`src/rtl/btn_debounce_pulse.sv`:
```
// rtl/btn_debounce_pulse.sv - dual-channel button debouncer with registered level and press/release pulses
// Optional macro HOLD_REPEAT_EN adds auto-repeat press pulses while a button is held.
module btn_debounce_pulse #(
  parameter int unsigned DEBOUNCE_CYCLES = 240000,
  parameter int unsigned REPEAT_DELAY    = 6000000,
  parameter int unsigned REPEAT_PERIOD   = 1200000
) (
  input  logic       clk,
  input  logic       reset,
  input  logic [1:0] btn_n,
  output logic [1:0] level,
  output logic [1:0] press_pulse,
  output logic [1:0] release_pulse
);

  localparam int CW = $clog2(DEBOUNCE_CYCLES);
  localparam logic [CW-1:0] D_LAST = CW'(DEBOUNCE_CYCLES - 1);

`ifdef HOLD_REPEAT_EN
  localparam int unsigned R_MAX = (REPEAT_DELAY > REPEAT_PERIOD) ? REPEAT_DELAY : REPEAT_PERIOD;
  localparam int RW = (R_MAX > 1) ? $clog2(R_MAX) : 1;
  localparam logic [RW-1:0] R_DLY = RW'(REPEAT_DELAY - 1);
  localparam logic [RW-1:0] R_PER = RW'(REPEAT_PERIOD - 1);
`endif

  typedef enum logic [1:0] {
    IDLE,
    PRESS_WAIT,
    PRESSED,
    RELEASE_WAIT
  } state_t;

  logic [1:0] sync_meta;
  logic [1:0] sync;

  always_ff @(posedge clk) begin
    if (reset) begin
      sync_meta <= 2'b11;
      sync      <= 2'b11;
    end else begin
      sync_meta <= btn_n;
      sync      <= sync_meta;
    end
  end

  for (genvar i = 0; i < 2; i++) begin : g_ch
    state_t        state, state_nx;
    logic [CW-1:0] cnt, cnt_nx;
    logic          level_q, level_nx;
    logic          press_q, press_nx;
    logic          release_q, release_nx;
`ifdef HOLD_REPEAT_EN
    logic [RW-1:0] rcnt, rcnt_nx;
    logic          rphase, rphase_nx;
`endif

    always_ff @(posedge clk) begin
      if (reset) begin
        state     <= IDLE;
        cnt       <= '0;
        level_q   <= 1'b0;
        press_q   <= 1'b0;
        release_q <= 1'b0;
`ifdef HOLD_REPEAT_EN
        rcnt      <= '0;
        rphase    <= 1'b0;
`endif
      end else begin
        state     <= state_nx;
        cnt       <= cnt_nx;
        level_q   <= level_nx;
        press_q   <= press_nx;
        release_q <= release_nx;
`ifdef HOLD_REPEAT_EN
        rcnt      <= rcnt_nx;
        rphase    <= rphase_nx;
`endif
      end
    end

    always_comb begin
      state_nx   = state;
      cnt_nx     = cnt;
      level_nx   = level_q;
      press_nx   = 1'b0;
      release_nx = 1'b0;
`ifdef HOLD_REPEAT_EN
      rcnt_nx    = rcnt;
      rphase_nx  = rphase;
`endif
      case (state)
        IDLE: begin
          if (!sync[i]) begin
            state_nx = PRESS_WAIT;
            cnt_nx   = '0;
          end
        end
        PRESS_WAIT: begin
          if (sync[i]) begin
            state_nx = IDLE;
          end else if (cnt == D_LAST) begin
            state_nx = PRESSED;
            level_nx = 1'b1;
            press_nx = 1'b1;
`ifdef HOLD_REPEAT_EN
            rcnt_nx   = '0;
            rphase_nx = 1'b0;
`endif
          end else begin
            cnt_nx = cnt + 1'b1;
          end
        end
        PRESSED: begin
          if (sync[i]) begin
            state_nx = RELEASE_WAIT;
            cnt_nx   = '0;
          end
`ifdef HOLD_REPEAT_EN
          // rphase selects the initial delay versus the steady repeat period
          else if ((!rphase && rcnt == R_DLY) || (rphase && rcnt == R_PER)) begin
            press_nx  = 1'b1;
            rcnt_nx   = '0;
            rphase_nx = 1'b1;
          end else begin
            rcnt_nx = rcnt + 1'b1;
          end
`endif
        end
        RELEASE_WAIT: begin
          if (!sync[i]) begin
            state_nx = PRESSED;
          end else if (cnt == D_LAST) begin
            state_nx   = IDLE;
            level_nx   = 1'b0;
            release_nx = 1'b1;
          end else begin
            cnt_nx = cnt + 1'b1;
          end
        end
        default: state_nx = IDLE;
      endcase
    end

    assign level[i]         = level_q;
    assign press_pulse[i]   = press_q;
    assign release_pulse[i] = release_q;
  end

endmodule

```
`config.mk`:
```
export PLATFORM = ihp-sg13g2
export DESIGN_NAME = btn_debounce_pulse
export DESIGN_NICKNAME = d
export VERILOG_FILES = /design/src/rtl/btn_debounce_pulse.sv
export SDC_FILE = /design/constraint.sdc
export NUM_CORES = 1
export LEC_CHECK = 0
export BUFFER_PORTS_ARGS = -buffer_cell sg13g2_buf_2
export CAP_MARGIN = 40
export CORE_UTILIZATION = 41
export CTS_CLUSTER_SIZE = 5
export DETAILED_ROUTE_END_ITERATION = 7
export SLEW_MARGIN = 20
export SYNTH_ARGS = -nofsm -noshare
export SYNTH_HDL_FRONTEND = slang
export SYNTH_SLANG_ARGS = --single-unit
```
`constraint.sdc`:
```
create_clock -name clk -period 3.3 [get_ports clk]
set_input_delay 0.33 -clock clk [delete_from_list [all_inputs] [get_ports clk]]
set_output_delay 0.33 -clock clk [all_outputs]
set_load 0.1 [all_outputs]
```
==> results.tsv, run 1 <==
metric	value	unit
status	finished clean	
drv_fanout	0	
grt_pass1_vias	2342	
path_max_fanout	8	
syn_to_final_growth	11.2	%
stdcell_count	385	
grt_overflow	0	
wl_per_cell	20.8	microns
drv_slew	0	
dieArea	21300	sq um
n_antenna_cell	0	
synthMuxAreaShare	5.06	%
grt_usage	5.51	%
clockBufferDepth	2	
critPathLaunchType	flop	
cpMaxStageDelayCell	o21ai_1	
power	1.12	mW
hold_viol	0	
place.gp.congestion	0.473	
cts-hold-fix-buffers	0	
numPortBuffers	9	
grt_setup_unrepaired	no	
drc	0	
cts.clk_slew.worst_paths	0.05	ns
postSynthCellCount	316	
clock_sinks	50	
setup.worst_path.start	g_ch[1].cnt[7]	
wl_metal3	3680	microns
htreeDepth	3	
tightest_slew	0.373	ns
fin_crit_sh	51.2	%
skew	0.00347	ns
ctsResizeCount	0	
hold_class	in2reg	
min_to	sync_meta[0]	
drt-metal2-wl	4130	microns
viasPerCell	6.07	
synthesis.area	5060	sq um
die_h	146	microns
dp_slack	1.65	ns
vias	2336	
tns	0	ns
cts_setup_buffers	0	
drtAntennaViolNets	0	
path_buf_inv	2	
synth_cell_type_count	28	
hpwl	5880	microns
fillCellCount	726	
wirelength	8000	microns
crit_family	simple AND/OR/NAND/NOR gates	
synth_area_per_cell	16.0	sq um
fin_crit	1.69	ns
cts_tree	built	
fmax	0.592	GHz
synth_compound_area_share	8.99	%
end_kind	flop	
antenna_found_initial	0	
fin_ws	1.61	ns
synth-simple-area-share	29.7	%
synth-xor-area-share	2.87	%
die_w	146	microns
grt_pass1_wl	13900	microns
rrSetupSlack	1.61	ns
cpPeakStageDelay	0.27	ns
crit_chain	or4_1, or3_1, o21ai_1, buf_1, buf_1, or4_1, nand3_1	
fin_nets	385	
grt_max_degree	9	
worst-setup-path-type	reg2reg	
root_buffer	buf_4	
setup_viol	0	
core_area	12100	sq um
hp-start	btn_n[0]	
worstPathArrival	1.81	ns
start_util	41.8	%
max_slew_margin	85.1	%
row_count	29	
top_layer	Metal4	
synth_comb_area_leader	simple AND/OR/NAND/NOR gates	
worst_ep_required_time	3.42	ns
ys_warn_count	1	
layout-drive-gt1-share	4.94	%
clk_latency	0.23	ns
holdPathStages	2	
max_cap_viol_count	0	
taps	0	
io_pins	10	
cts-buffers-inserted	9	
r2r-end	g_ch[1].cnt[14]	
dr.first_iter.drc_count	153	
dr.pass1.iters	4	
reg2reg_depth	7	
p_per_area	199	nW/um^2
vdd_ir_drop_max	1.97	mV
leakage	422	nW
rr_startpoint	g_ch[1].cnt[7]	
metal4WireLength	194	microns
ys_ff_latch	50	
seq_area_frac_synth	48.4	%
dp_cells	370	
## power breakdown
group	internal (mW)	switching [mW]	total, mW
Combinational	0.0120	0.0415	0.0535
Sequential	0.821	0.00346	0.824
Clock	0.106	0.137	0.244
Total	0.939	0.182	1.12
## worst reg2reg max path: stages, from the launching register on
cell and delay [ns]:
dfrbpq_1 0.25, or4_1 0.26, or3_1 0.18, o21ai_1 0.27, buf_1 0.22, buf_1 0.20, or4_1 0.14, nand3_1 0.06
## cells by family after synthesis
kind of cell / Yosys count
buf+inv: 36
other cells: 1
xor+xnor: 10
mux: 14
compound gates: 47
flops: 50
simple gates: 158
## how the worst max path moves through the flow
stage | end | cells after the start
6_report | g_ch[1].cnt[14] | 7
5_1_grt | g_ch[1].cnt[14] | 7
4_1_cts | g_ch[1].cnt[14] | 7
3_5_place_dp | g_ch[1].cnt[14] | 7
3_3_place_gp | g_ch[1].cnt[14] | 7
2_1_floorplan | g_ch[0].level_q | 7
## per-layer routing
metal	vias up	GRT usage, %
Metal5	-	0
Metal4	0	0
Metal3	47	8.78
Metal2	1030	13.9
Metal1	1259	-
## sequential cells by signal, summed over array words and instances, names as in the netlist
signal          count
g_ch.cnt           36
g_ch.level_q        2
g_ch.press_q        2
g_ch.release_q      2
g_ch.state          4
sync                2
sync_meta           2
## synthesized netlist by cell type (all sizes together)
cell type	n	area, sq um
buf	23	174
inv	13	70.8
or2	5	45.4
or4	7	102
nand2b	2	18.1
nor4	12	131
tiehi	1	7.26
nand3b	2	25.4
xnor2	5	72.6
mux2	14	256
nand2	19	138
a21oi	16	145
dfrbpq	50	2450
o21ai	16	145
and2	7	63.5
a21o	1	12.7
or3	6	76.2
nand3	23	209
xor2	5	72.6
nor3	12	109
nand4	16	174
a22oi	14	152
and4	8	116
nor2	36	261
and3	2	25.4
nor2b	1	9.07
## per-stage QoR
stage	util [%]	cell area (sq um)	hold WS, ns
after CTS	46.5	5620	0.248
after global placement	45.1	5460	0.272
after global routing	46.5	5620	0.235
after floorplan	-	5420	0.266
after detailed placement	45.1	5460	0.273
final	46.5	5620	0.258
## cell type report
cell class | count | area, sq um | share of cell area, %
sequential | 50 | 2450 | 43.5
clock buffer | 9 | 131 | 2.32
tie | 50 | 363 | 6.45
multi-input combinational | 229 | 2360 | 41.9
inverter | 13 | 70.8 | 1.26
timing repair buffer | 28 | 220 | 3.90
clock inverter | 6 | 32.7 | 0.581
## placed cells by master (no fill, tap or decap), types with 13 or more instances in the layout
| cell type | synthesis | final |
|---|---|---|
| mux2_1 | 13 | 13 |
| nor2_1 | 36 | 36 |
| a21oi_1 | 16 | 16 |
| buf_1 | 19 | 19 |
| dfrbpq_1 | 50 | 50 |
| inv_1 | 13 | 19 |
| o21ai_1 | 16 | 16 |
| nand3_1 | 23 | 23 |
| nand4_1 | 16 | 16 |
| tiehi | 1 | 50 |
| a22oi_1 | 14 | 14 |
| nand2_1 | 19 | 19 |
No activity file was read; power rests on OpenSTA's default activity.
==> inputs of run 2 (changes only) <==
clock period = 1.4 ns   (was 3.3 ns; I/O delays follow)
==> results.tsv, run 2 (synthesis results as in run 1) <==
metric	value	unit	change
status	finished clean		
top_register	g_ch.cnt		
io_pins	10		unchanged
top_layer	Metal4		
power	2.65	mW	+140%
setup_viol	0		unchanged
core_area	12100	sq um	unchanged
path_max_fanout	7		-1
final_cell_mix	dfrbpq_1 (50), tiehi (50), buf_1 (42)		
hold_viol	0		unchanged
final_cell_area	5860	sq um	+4.2%
grt_setup_unrepaired	no		
dr.first_iter.drc_count	126		-18%
end_kind	flop		
critPathLaunchType	flop		
post_dp_cell_area	5670	sq um	+3.8%
taps	0		unchanged
fin_crit	1.28	ns	-0.409 ns
fillCellCount	751		+3.4%
grt_max_degree	9		unchanged
drc	0		unchanged
cts_tree	built		
grt_pass1_vias	2441		+4.2%
drt-metal2-wl	4280	microns	+3.7%
dieArea	21300	sq um	unchanged
clk_latency	0.23	ns	about the same
drv_fanout	0		unchanged
antenna_found_initial	0		unchanged
grt_overflow	0		unchanged
tightest_slew	0.340	ns	-0.0323 ns
clockBufferDepth	2		unchanged
tns	0	ns	unchanged
fin_nets	412		+7.0%
wl_metal3	3840	microns	+4.4%
clock_sinks	50		unchanged
die_h	146	microns	unchanged
grt_usage	5.47	%	-0.047 points
drv_slew	0		unchanged
grt_pass1_wl	13800	microns	-0.83%
skew	0.00723	ns	+0.00377 ns
vdd_ir_drop_max	3.54	mV	+80%
hold_class	in2reg		
utilization	48.4	%	+2.0 points
vias	2390		+2.3%
layout-drive-gt1-share	6.07	%	+1.1 points
p_per_area	452	nW/um^2	+130%
fmax	0.781	GHz	+32%
viasPerCell	5.80		-4.4%
max_cap_viol_count	0		unchanged
numPortBuffers	9		unchanged
fin_crit_sh	91.4	%	+40 points
rrSetupSlack	0.12	ns	-1.49 ns
place.gp.congestion	0.470		-0.55%
syn_to_final_growth	15.8	%	
start_util	41.8	%	unchanged
cts-buffers-inserted	9		unchanged
wl_per_cell	20.0	microns	-3.7%
worst_ep_required_time	1.52	ns	-1.90 ns
n_antenna_cell	0		unchanged
leakage	403	nW	-4.4%
largest_reg_flops	36		unchanged
die_w	146	microns	unchanged
cts-hold-fix-buffers	0		unchanged
htreeDepth	3		unchanged
dr.pass1.iters	6		+2
top_regs	g_ch.cnt (36), g_ch.state (4)		
worstPathArrival	1.40	ns	-0.41 ns
hpwl	6180	microns	+5.0%
worst-setup-path-type	reg2reg		
cts.clk_slew.worst_paths	0.05	ns	about the same
wirelength	8250	microns	+3.1%
max_slew_margin	86.4	%	+1.3 points
drtAntennaViolNets	0		unchanged
row_count	29		unchanged
metal4WireLength	123	microns	-37%
root_buffer	buf_4		
==> run 2: worst max-delay path: stages (launching register included) <==
cell,delay [ns]
dfrbpq_1,0.23
and4_1,0.18
buf_1,0.16
and4_1,0.24
nand2_1,0.10
or2_1,0.12
mux2_1,0.13
==> run 2: final timing paths <==
check,from,to,cells past startpoint
worst max-delay path,g_ch[0].cnt[1],g_ch[0].cnt[17],6
worst min-delay path,btn_n[1],sync_meta[1],2
worst max register to register,g_ch[0].cnt[1],g_ch[0].cnt[17],6
worst min register to register,sync_meta[0],sync[0],1
==> run 2: final cells by class <==
| class | count | area, sq um | share of cell area (%) |
|---|---|---|---|
| clock buffer | 9 | 131 | 2.23 |
| clock inverter | 6 | 32.7 | 0.557 |
| inverter | 13 | 70.8 | 1.21 |
| multi-input combinational | 229 | 2360 | 40.3 |
| sequential | 50 | 2450 | 41.8 |
| tie | 50 | 363 | 6.19 |
| timing repair buffer | 55 | 452 | 7.71 |
==> run 2: routing by layer <==
metal | track usage [%] | up-vias
Metal1 | - | 1311
Metal2 | 13.6 | 1050
Metal3 | 8.85 | 29
Metal4 | 0 | 0
Metal5 | 0 | -
==> run 2: what timing repair did <==
item	4_1_cts	5_1_grt
gates resized for setup	0	3
endpoints found under the setup margin	0	22
setup buffers	0	3
==> run 2: through the flow <==
stage,cells,worst slack (ns),hold slack (ns)
after detailed placement,394,0.0569,0.270
after CTS,409,0.0393,0.0604
after global routing,412,0.00310,0.0463
after floorplan,365,0.135,0.245
final,412,0.120,0.0687
after global placement,394,0.132,0.270
==> run 2: where the power goes <==
part / total, mW / internal, mW / switching, mW
combinational: 0.135 / 0.0335 / 0.101
sequential: 1.94 / 1.93 / 0.00760
clock: 0.571 / 0.250 / 0.321
